<file path="src/rtl/glitch_detector.sv">
// glitch_detector: lockstep compare of two redundant copies; filters transients, latches persistent faults.
// Optional GLITCH_DETECTOR_SYNDROME_EN keeps in_a^in_b of each fault's first mismatching beat.
module glitch_detector #(
  parameter int BIT_LENGTH = 8,
  parameter int PERSIST = 2,
  parameter int CNT_W = 8
) (
  input  logic                  clk,
  input  logic                  reset,
  input  logic                  enable,
  input  logic                  valid,
  input  logic [BIT_LENGTH-1:0] in_a,
  input  logic [BIT_LENGTH-1:0] in_b,
  input  logic                  clear,
  output logic [BIT_LENGTH-1:0] out,
  output logic                  alarm,
  output logic [CNT_W-1:0]      transient_count,
  output logic [CNT_W-1:0]      fault_count,
  output logic [BIT_LENGTH-1:0] syndrome
);
  localparam int PW = $clog2(PERSIST + 1);
  typedef enum logic [1:0] {IDLE, MONITOR, SUSPECT, ALARM} state_t;
  state_t state, state_nx;
  logic [PW-1:0] pcnt, pcnt_nx, pinc;
  logic take, inc_t, inc_f, mis;
  assign mis = in_a != in_b;
  assign pinc = pcnt + 1'b1;
  // enable=0 takes priority over any beat while checking (MONITOR/SUSPECT)
  always_comb begin
    state_nx = state;
    pcnt_nx = pcnt;
    take = 1'b0;
    inc_t = 1'b0;
    inc_f = 1'b0;
    case (state)
      IDLE: begin
        take = valid;
        state_nx = enable ? MONITOR : IDLE;
      end
      MONITOR: begin
        if (!enable) state_nx = IDLE;
        else if (valid && !mis) take = 1'b1;
        else if (valid) begin
          pcnt_nx = PW'(1);
          inc_f = PERSIST == 1;
          state_nx = PERSIST == 1 ? ALARM : SUSPECT;
        end
      end
      SUSPECT: begin
        if (!enable) begin
          state_nx = IDLE;
          pcnt_nx = '0;
        end else if (valid && !mis) begin
          take = 1'b1;
          inc_t = 1'b1;
          pcnt_nx = '0;
          state_nx = MONITOR;
        end else if (valid) begin
          pcnt_nx = pinc;
          inc_f = pinc == PW'(PERSIST);
          state_nx = inc_f ? ALARM : SUSPECT;
        end
      end
      ALARM: begin
        if (clear) begin
          pcnt_nx = '0;
          state_nx = MONITOR;
        end
      end
      default: state_nx = IDLE;
    endcase
  end
  always_ff @(posedge clk) begin
    if (reset) begin
      state <= IDLE;
      pcnt <= '0;
      out <= '0;
      alarm <= 1'b0;
      transient_count <= '0;
      fault_count <= '0;
    end else begin
      state <= state_nx;
      pcnt <= pcnt_nx;
      alarm <= state_nx == ALARM;
      if (take) out <= in_a;
      if (inc_t && !(&transient_count)) transient_count <= transient_count + 1'b1;
      if (inc_f && !(&fault_count)) fault_count <= fault_count + 1'b1;
    end
  end
`ifdef GLITCH_DETECTOR_SYNDROME_EN
  always_ff @(posedge clk) begin
    if (reset) syndrome <= '0;
    else if (state == MONITOR && enable && valid && mis) syndrome <= in_a ^ in_b;
  end
`else
  assign syndrome = '0;
`endif
endmodule

</file>
<file path="config.mk">
export PLATFORM = asap7
export DESIGN_NAME = glitch_detector
export DESIGN_NICKNAME = d
export VERILOG_FILES = /design/src/rtl/glitch_detector.sv
export SDC_FILE = /design/constraint.sdc
export NUM_CORES = 1
export LEC_CHECK = 0
export ABC_CLOCK_PERIOD_IN_PS = 660
export BUFFER_PORTS_ARGS = -buffer_cell BUFx2_ASAP7_75t_R
export CAP_MARGIN = 0
export CORE_UTILIZATION = 40
export CORNER = WC
export DETAILED_ROUTE_END_ITERATION = 10
export SLEW_MARGIN = 0
export SYNTH_ARGS = -nofsm -noshare
export SYNTH_HDL_FRONTEND = slang
export SYNTH_SLANG_ARGS = --single-unit
</file>
<file path="constraint.sdc">
# times in ps, capacitances in fF
create_clock -name clk -period 660 [get_ports clk]
set_clock_uncertainty 20 [all_clocks]
set_input_delay 66 -clock clk [delete_from_list [all_inputs] [get_ports clk]]
set_output_delay 66 -clock clk [all_outputs]
set_load 0.5 [all_outputs]
</file>
Yosys cells after proc, flatten, opt, wreduce, memory -nomap -nowiden. Index checks and enable logic that the tools add are counted.

Output and inout port bits: 33. Input bits: 21. Logic and storage cells: 58. Register bits after elaboration: 29.

Reduce and logical (&&, ||, !) cells: 12. Muxes and demuxes: 26. Equal/unequal tests: 11. Add/subtract/negate cells: 3.

Operator list (count): two-way mux 2 bit (14); adder 8 x 1 -> 8 bit (second input constant) (2); AND reduction 8 bit (2); two-way mux 1 bit (9); equality test 2 bit (second input constant) (4); != test 2 bit (second input constant) (4); != test 8 bit (1); case mux 2 bit (4 select lines) (1); case mux 2 bit (3 select lines) (1); AND reduction 6 bit (1); != test 4 bit (second input constant) (1); logical AND 1 bit (3); zero test 1 bit (3); nonzero test 3 bit (1); adder 2 x 1 -> 2 bit (second input constant) (1); equality test 2 x 1 -> 1 bit (second input constant) (1); zero test 2 bit (1); case mux 1 bit (2 select lines) (1); OR reduction 2 bit (1).

Longest topological paths before layout. Gate-level depths: netlist (run 1).

Word-level depth: 8. Gate-level depth with buffers: 8. Mapped depth without buffers: 5.

Worst setup path after synthesis (run 1). OpenSTA, ideal clock, no wires.

Kind: register to register. Start: register fault_count[0]. End: register fault_count[6]. Cell stages (with the launch flop): 6. Buffers on the path: 0. Arrival: 388.3 ps. Required time: 610.8 ps. Library setup time: 29.2 ps. Clock period less this slack: 437.4 ps. Slack: 222.6 ps. Cells stage by stage: DFFHQNx1 > OR4x1 > OR5x1 > NAND3x1 > OR4x1 > AND3x2.

Cells in the longest elaborated chain, start to end: 3. Elaborated cells between the ends (all ways): 4. Those cells by class: add/sub: 1; reduce/logical: 3.

Ends and longest elaborated chain: from (decl) (line 18) `output logic [CNT_W-1:0] fault_count,`; from (signal assigned) (line 87) `if (inc_f && !(&fault_count)) fault_count <= fault_count + 1'b1;`; parallel branches: the longest is 3 deep, another holds adder 8 x 1 -> 8 bit.

Several ways; the timed one is not identified. A chain may end at the register's enable or synchronous reset.

Worst setup path in the final report (run 1). Same ends and word-level chain as after synthesis.

==> out/qor.csv, run 1 <==
metric;value;unit
Synth Flop Type;DFFHQNx1;
GPL Wtd Cong;0.556;
layout cell share with drive strength beyond 1;39.5;%
top cells by count, synth;INVx1 (35), DFFHQNx1 (29), OR3x1 (17);
Wirelength per Cell;1.53;um
Leak;345;nW
Nets;263;
Area Overhead vs Synth;12.0;%
worst skew pair latency;75;ps
Via density;6.05;
FFs w/ async S/R, synth;0;%
Worst Path Arrival;506;ps
#FFs+latches synth;29;
# port buffers;45;
synth warn;1;
pwr/cell area;2750;mW/mm^2
final worst path period need;468;ps
R2R setup slack;192;ps
Final Cycle Share;70.9;%
HPWL Detailed;359;um
worst relative slew slack;26.5;%
setup violators final;0;
antenna-violating nets left;0;
first-pass GRT wire length;750;um
post-synthesis cell area;25.8;sq um
largest cells by area after synthesis;DFFHQNx1 (33%), BUFx6f (6.8%), INVx1 (5.9%), OR3x1 (5.8%), XNOR2x2 (5.6%);
vias in the first global route;1735;
Total GRT Usage;5.95;%
Worst-Margin Slew;235;ps
CTS tree;built;
Antenna Cells;0;
Starting Density;41.2;%
FMAX;2.14;GHz
Core Util, Final;46.1;%
most frequent cell after synthesis;INVx1;
maxcap violations;0;
status;finished clean;
Startpoint Class;flop;
Setup CP Type;reg2reg;
DRT iter0 DRCs;35;
DRT Wirelength;462;um
WHS;17.5;ps
total number of vias;1821;
Residual DRC;0;
Synth area leader;DFFHQNx1;
worst-case clock buffer depth;2;
share of the synthesized area in the top cell type;32.8;%
Worst setup EP type;flop;
worst vdd ir;624;uV
worst-path maximum fanout;6;
Mapped Cells;209;
synthesized area per cell;0.123;sq um
RSZ-0062 raised after global routing;no;
row cnt;29;
count of pins over their slew limit;0;
die area;101;sq um
final-report hold violation count;0;
TNS Setup;0;ps
post-synthesis sequential area ratio;32.8;%
clock root cell;BUFx2;
Core ar.;62.6;sq um
setup repair bufs after CTS;0;
num ports;54;
Die Span Y;10.0;um
largest net degree at the start of global routing;24;
CP required;698;ps
Worst Hold Class;in2reg;
overflow left after global routing;0;
die width;10.0;um
Reg clk slew, reported paths;46;ps
total CTS buffers;5;
drt first pass iters;3;
CTS sink count;29;
post-synthesis cell type count;29;
# H-tree levels;2;
==> repair_timing <==
action | CTS | global route
hold buffers | 1 | 0
endpoints found under the hold margin | 1 | 0
setup endpoints to repair | 0 | 0
gates resized for setup | 0 | 0
==> cell usage in the layout (no fill, tap or decap), drive strengths merged, types with 2 or more instances in the layout <==
| cell | n |
|---|---|
| AND2 | 6 |
| AND3 | 15 |
| AND4 | 5 |
| AO21 | 8 |
| AO31 | 5 |
| AOI21 | 5 |
| BUF | 53 |
| DFFHQN | 29 |
| INV | 36 |
| NAND2 | 8 |
| NOR2 | 7 |
| OA21 | 5 |
| OA211 | 11 |
| OAI22 | 2 |
| OR2 | 3 |
| OR3 | 17 |
| OR4 | 3 |
| OR5 | 3 |
| TIELO | 8 |
| XNOR2 | 9 |
==> final timing paths <==
check        depth (start not counted)                            start                         endpoint
max                                  5      fault_count[0]$_SDFFE_PP0P_      fault_count[6]$_SDFFE_PP0P_
min                                  2                          in_a[0]              out[0]$_SDFFE_PP0P_
min reg2reg                          1  transient_count[2]$_SDFFE_PP0P_  transient_count[2]$_SDFFE_PP0P_
max reg2reg                          5      fault_count[0]$_SDFFE_PP0P_      fault_count[6]$_SDFFE_PP0P_
==> sequential cells by signal, summed over array words and instances, names as in the netlist <==
signal	count
out	8
transient_count	8
fault_count	8
alarm	1
pcnt	2
state	2
==> final cells by class <==
| class | count | area [sq um] |
|---|---|---|
| Fill cell | 369 | 33.7 |
| Clock inverter | 1 | 0.0729 |
| Timing Repair Buffer | 46 | 3.35 |
| Clock buffer | 7 | 0.554 |
| Tie cell | 8 | 0.350 |
| Multi-Input combinational cell | 117 | 12.9 |
| Sequential cell | 29 | 8.46 |
| Inverter | 35 | 1.53 |
| Tap cell | 58 | 1.69 |
==> cell families (layout without fill, tap and decap cells) <==
group / Yosys count / count (layout) / synth area share [%]
buffers and inverters: 62 / 89 / 17.1
xor gates and xnor gates: 9 / 9 / 5.60
AOI/OAI and AO/OA: 39 / 39 / 19.4
DFF: 29 / 29 / 32.8
other: 1 / 8 / 0.170
and+or+nand+nor: 69 / 69 / 24.9
==> stage by stage <==
step	std cells	power [mW]	area (sq um)	setup WS (ps)
6_report	301	0.0793	28.9	192
3_3_place_gp	292	0.0566	28.2	184
4_1_cts	301	0.0795	28.9	193
2_1_floorplan	216	0.0567	26.1	223
3_5_place_dp	292	0.0566	28.2	180
5_1_grt	301	0.0817	28.9	183
==> routing by layer <==
layer / wire length, um / up-vias / global-route usage (%)
M1: - / 744 / -
M4: 43 / 36 / 2.78
M6: 0 / 0 / 0
M5: 31 / 0 / 3.57
M2: 188 / 948 / 12.7
M3: 200 / 93 / 10.4
M7: 0 / - / 0
==> report_power, final <==
part | total [mW] | internal, mW | leakage [nW] | switching, mW
clock | 0.0243 | 0.00982 | 8.60 | 0.0145
sequential | 0.0428 | 0.0422 | 75.6 | 0.000551
combinational | 0.0122 | 0.00663 | 260 | 0.00532
total | 0.0793 | 0.0586 | 345 | 0.0203
==> critical path, stage by stage (launching register included) <==
cell and delay [ps]:
DFFHQNx1 112, OR4x1 82, OR5x1 90, NAND3x1 56
OR4x1 48, AND3x2 43
No activity file was read; power rests on OpenSTA's default activity.
==> run 2: changes to the inputs <==
ABC_AREA = 1   (was not set)
ABC_CLOCK_PERIOD_IN_PS = 487   (was 660)
clock period = 487 ps   (was 660 ps; I/O delays follow)
==> run 2 against run 1 <==
Compared with the run above: clock power up 66%; routed wire length up 1.9%; combinational power grew 100%; sequential power grew 36%; core utilization is 3.2 points higher; register-to-register slack lost 170 ps; hold slack got worse by 10 ps; first-iteration DRC count rose by 2.9%; critical path depth rose by 4; critical path type unchanged; critical endpoint is now fault_count[2]$_SDFFE_PP0P_.
==> out/qor.csv, run 2 <==
metric;value;unit
status;finished clean;
worst-case clock buffer depth;2;
Leak;427;nW
DP Area;34.6;sq um
die area;114;sq um
reg2reg start;fault_count[0]$_SDFFE_PP0P_;
Crit path max-delay family;simple AND/OR/NAND/NOR gates;
Antenna Cells;0;
share of the synthesized area in the top cell type;28.2;%
CP bufs+invs;0;
setup violators final;0;
first-pass GRT wire length;805;um
fillers;420;
pwr/cell area;3460;mW/mm^2
Total GRT Usage;5.48;%
maxcap violations;0;
Synth Flop Type;DFFHQNx1;
Worst setup EP type;flop;
post-synthesis cell area;30.0;sq um
num ports;54;
Reg clk slew, reported paths;46;ps
Mapped Cells;245;
post-synthesis sequential area ratio;28.2;%
Via density;5.42;
Final Cycle Share;95.4;%
Starting Density;41.8;%
synthesized area per cell;0.122;sq um
antenna-violating nets left;0;
biggest regs;fault_count (8), out (8), transient_count (8);
final-report hold violation count;0;
drt first pass iters;2;
delay of the slowest critical-path stage;103;ps
ordered list of cells on the worst path;NOR2x1 -> NAND2x1 -> NOR2x1 -> NAND2x1 -> NOR2x1 -> AOI21x1 -> AND2x2 -> AO21x1 -> AND2x2;
worst vdd ir;1150;uV
Final Non-Filler Cells;361;
Worst Path Arrival;506;ps
clock root cell;BUFx2;
Setup CP Type;reg2reg;
count of pins over their slew limit;0;
post-synthesis cell type count;26;
CTS sink count;29;
overflow left after global routing;0;
Synth area leader;DFFHQNx1;
total CTS buffers;5;
#FFs+latches synth;29;
DRT Wirelength;471;um
total number of vias;1955;
vias in the first global route;1955;
TNS Setup;0;ps
Residual DRC;0;
worst relative slew slack;53.0;%
Storage cell area;8.46;sq um
multi-input logic area;17.9;sq um
Core ar.;71.9;sq um
critical path's slowest cell;DFFHQNx1;
Setup crit start;fault_count[0]$_SDFFE_PP0P_;
Nets;319;
synth warn;1;
CP required;528;ps
Design Area, Final;35.5;sq um
largest cells by area after synthesis;DFFHQNx1 (28%), AOI21x1 (9.7%), XOR2x2 (6.9%), INVx1 (6.4%), NAND3x1 (5.9%);
HPWL Detailed;381;um
Worst-Margin Slew;150;ps
Area Overhead vs Synth;18.3;%
worst skew pair latency;74;ps
most frequent cell after synthesis;INVx1;
Die Span Y;10.7;um
cell count after placement;352;
Wirelength per Cell;1.30;um
row cnt;31;
worst-path maximum fanout;5;
# port buffers;45;
top cells by count, synth;INVx1 (44), DFFHQNx1 (29), AOI21x1 (25);
# H-tree levels;2;
DRT iter0 DRCs;36;
GPL Wtd Cong;0.545;
die width;10.7;um
layout cell share with drive strength beyond 1;39.8;%
Startpoint Class;flop;
FFs w/ async S/R, synth;0;%
most used cell, CP;NOR2x1;
most common cell after layout, fill and taps aside;BUFx2;
min-delay src;in_a[7];
largest net degree at the start of global routing;25;
final worst path period need;465;ps
commonest cells after routing, fill and taps aside;BUFx2 (54), INVx1 (44), DFFHQNx1 (29);
Worst Hold Class;in2reg;
CTS tree;built;
FMAX;2.15;GHz
RSZ-0062 raised after global routing;no;
-- run 2: cell count changes in the layout (fill, tap and decap cells not counted), moves of 9 or more --
cell	before	now
OAI21x1	0	13
NAND3x1	1	11
AOI21x1	5	25
NOR2x1	6	20
OA211x2	11	0
XOR2x2	0	13
OA21x2	5	17
OR3x1	17	1
INVx1	35	44
-- run 2: power by group --
| group | switching, mW | internal, mW | total [mW] | leakage (nW) |
|---|---|---|---|---|
| clock | 0.0196 | 0.0207 | 0.0403 | 12.7 |
| sequential | 0.000714 | 0.0572 | 0.0580 | 75.7 |
| combinational | 0.0125 | 0.0116 | 0.0245 | 339 |
| total | 0.0328 | 0.0895 | 0.123 | 427 |
-- run 2: metal layers --
layer | wire (um) | global-route usage, %
M6 | 0 | 0
M3 | 213 | 10.4
M5 | 22 | 2.14
M4 | 48 | 3.07
M2 | 187 | 11.3
M7 | 0 | 0
-- run 2: logic make-up (layout without fill, tap and decap cells) --
| family | Yosys count | count (layout) | share of synthesized area, % |
|---|---|---|---|
| compound gates | 61 | 61 | 22.6 |
| flops | 29 | 29 | 28.2 |
| simple gates | 65 | 65 | 23.0 |
| xor+xnor | 26 | 26 | 14.1 |
| buf+inv | 63 | 110 | 12.0 |
| other cells | 1 | 8 | 0.146 |
-- run 2: worst min-delay path: cells and delay by family --
| family | cells | cell delay [ps] |
|---|---|---|
| AOI/OAI and AO/OA | 2 | 38 |
| buffers and inverters | 2 | 43 |
-- run 2: final cells by class --
cell class | count | share of cell area (%)
multi-input cells | 152 | 50.5
repair buffers | 52 | 10.9
flip-flops and latches | 29 | 23.8
tie cells | 8 | 0.986
well taps | 62 | 5.09
inverters | 50 | 6.45
clock buffers | 8 | 2.26
-- run 2: through the flow --
step / utilization, % / hold slack [ps] / power, mW / setup WS [ps]
global placement: 48.2 / 68.2 / 0.0849 / 34.0
CTS: 49.3 / 1.39 / 0.124 / 23.9
global route: 49.4 / 3.63 / 0.128 / 4.06
floorplan: - / 57.6 / 0.0799 / 49.3
finish: 49.4 / 7.34 / 0.123 / 22.3
detailed placement: 48.2 / 69.1 / 0.0850 / 25.4
-- run 2: final timing paths --
kind,endpoint,slack (ps),depth (start not counted)
min,out[7]$_SDFFE_PP0P_,7,4
min reg2reg,fault_count[7]$_SDFFE_PP0P_,68,1
max reg2reg,fault_count[2]$_SDFFE_PP0P_,22,9
max,fault_count[2]$_SDFFE_PP0P_,22,9
-- run 2: timing repair --
action,CTS,global route
hold buffers,0,1
hold endpoints to repair,0,1
setup buffers,0,0
gates resized for setup,0,0
==> run 3: changes to the inputs <==
CORE_UTILIZATION = 55   (was 40)
PLACE_DENSITY = 0.82   (was not set)
==> run 3 against run 2 <==
Compared with the run above: sequential cell count unchanged; worst setup slack got worse by 0.81 ps; sequential share of layout area grew 0.30 points; hold slack improved by 0.37 ps; global-route usage is 1.5 points higher; combinational power hardly changed; critical path depth unchanged; core utilization grew 16 points; routed wire length is 2.5% lower; critical path type unchanged.
==> out/qor.csv, run 3 (synthesis results as in run 2) <==
metric;value;unit
worst relative slew slack;52.1;%
most common cell after layout, fill and taps aside;BUFx2;
setup repair bufs after CTS;0;
Die Span Y;9.39;um
Final Non-Filler Cells;353;
critical path's slowest cell;DFFHQNx1;
DRT iter0 DRCs;33;
Worst-Margin Slew;153;ps
final worst path period need;465;ps
pwr/cell area;3280;mW/mm^2
RSZ-0062 raised after global routing;no;
Worst setup EP type;flop;
Place WS;23.9;ps
Flop pwr share;50.4;%
TNS Setup;0;ps
Core Util, Final;65.5;%
hold path depth;4;
first-pass GRT wire length;796;um
fillers;309;
status;finished clean;
# port buffers;45;
delay of the slowest critical-path stage;104;ps
cell count after placement;345;
count of pins over their slew limit;0;
Setup crit start;fault_count[0]$_SDFFE_PP0P_;
clock root cell;BUFx2;
worst-case clock buffer depth;2;
Core ar.;53.5;sq um
Leak;422;nW
Design Area, Final;35.1;sq um
reg2reg start;fault_count[0]$_SDFFE_PP0P_;
NetSw;32.7;uW
CP required;529;ps
maxcap violations;0;
Cell Int Power;82.0;uW
R2R cell count;9;
Clk pwr share;28.4;%
die width;9.39;um
PnR worst setup slack;21.5;ps
most used cell, CP;NOR2x1;
min-delay src;in_a[3];
CTS sink count;29;
Worst Hold Class;in2reg;
total number of vias;1979;
# H-tree levels;2;
worst vdd ir;888;uV
setup violators final;0;
post-CTS resize count;0;
antenna-violating nets left;0;
commonest cells after routing, fill and taps aside;BUFx2 (57), INVx1 (44), DFFHQNx1 (29);
DP Area;34.4;sq um
Worst Path Arrival;507;ps
ordered list of cells on the worst path;NOR2x1 -> NAND2x1 -> NOR2x1 -> NAND2x1 -> NOR2x1 -> AOI21x1 -> AND2x2 -> AO21x1 -> AND2x2;
Starting Density;56.0;%
Via density;5.61;
Crit path max-delay family;simple AND/OR/NAND/NOR gates;
vias in the first global route;1981;
Setup CP Type;reg2reg;
GPL Wtd Cong;0.530;
Antenna Cells;0;
R2R setup slack;22;ps
largest net degree at the start of global routing;19;
number of hold buffers added after CTS;0;
combinational fraction of design power;21.3;%
CP bufs+invs;0;
HPWL Detailed;389;um
Final Cycle Share;95.6;%
Wirelength per Cell;1.30;um
Residual DRC;0;
DRT Wirelength;459;um
row cnt;27;
layout cell share with drive strength beyond 1;39.8;%
die area;88.1;sq um
FMAX;2.15;GHz
Startpoint Class;flop;
sw frac;28.4;%
worst-path maximum fanout;5;
num ports;54;
final-report hold violation count;0;
Nets;319;
drt first pass iters;2;
worst skew pair latency;75;ps
Total GRT Usage;6.95;%
overflow left after global routing;0;
biggest regs;fault_count (8), out (8), transient_count (8);
CTS tree;built;
path length in cells of the critical path;9;
Reg clk slew, reported paths;47;ps
total CTS buffers;5;
Area Overhead vs Synth;16.8;%
run 3: cell types whose count changed in the layout (fill, tap and decap cells not counted):
cell	before	now
BUFx2	54	57
BUFx3	2	0
BUFx10	1	0
BUFx4f	2	1
INVx3	1	2
run 3: worst min-delay path: cells and delay by family:
kind	cells	cell delay [ps]
buffers and inverters	2	43
AO/OA/AOI/OAI	2	38
run 3: stage by stage:
stage,hold WS [ps],power [mW]
5_1_grt,3.76,0.119
2_1_floorplan,57.6,0.0799
3_5_place_dp,70.8,0.0849
3_3_place_gp,68.0,0.0847
6_report,7.72,0.115
4_1_cts,7.03,0.116
run 3: area by class of cell:
class | instances | area [sq um] | area share (%)
Tie cell | 8 | 0.350 | 0.998
Clock buffer | 7 | 0.554 | 1.58
Multi-Input combinational cell | 152 | 17.9 | 51.1
Clock inverter | 1 | 0.0729 | 0.208
Tap cell | 54 | 1.57 | 4.49
Inverter | 50 | 2.29 | 6.53
Sequential cell | 29 | 8.46 | 24.1
Timing Repair Buffer | 52 | 3.83 | 10.9
run 3: path summary, 6_finish.rpt:
path,to
worst min register to register,fault_count[7]$_SDFFE_PP0P_
worst min-delay path,out[3]$_SDFFE_PP0P_
worst max register to register,fault_count[2]$_SDFFE_PP0P_
worst max-delay path,fault_count[2]$_SDFFE_PP0P_
run 3: routing by layer:
metal	routed length, um	vias up	share of wire [%]	GRT usage (%)
M7	0	-	0	0
M6	0	0	0	0
M4	43	33	9.4	3.87
M5	22	0	4.8	2.53
M3	232	90	51	14.3
M1	-	843	-	-
M2	160	1013	35	13.2
run 3: power by group through the flow:
stage               registers, mW  clock network (mW)  logic [mW]
detailed placement         0.0603                   0      0.0246
global placement           0.0603                   0      0.0244
CTS                        0.0580              0.0329      0.0247
floorplan                  0.0602                   0      0.0196
global route               0.0580              0.0351      0.0258
finish                     0.0580              0.0326      0.0245
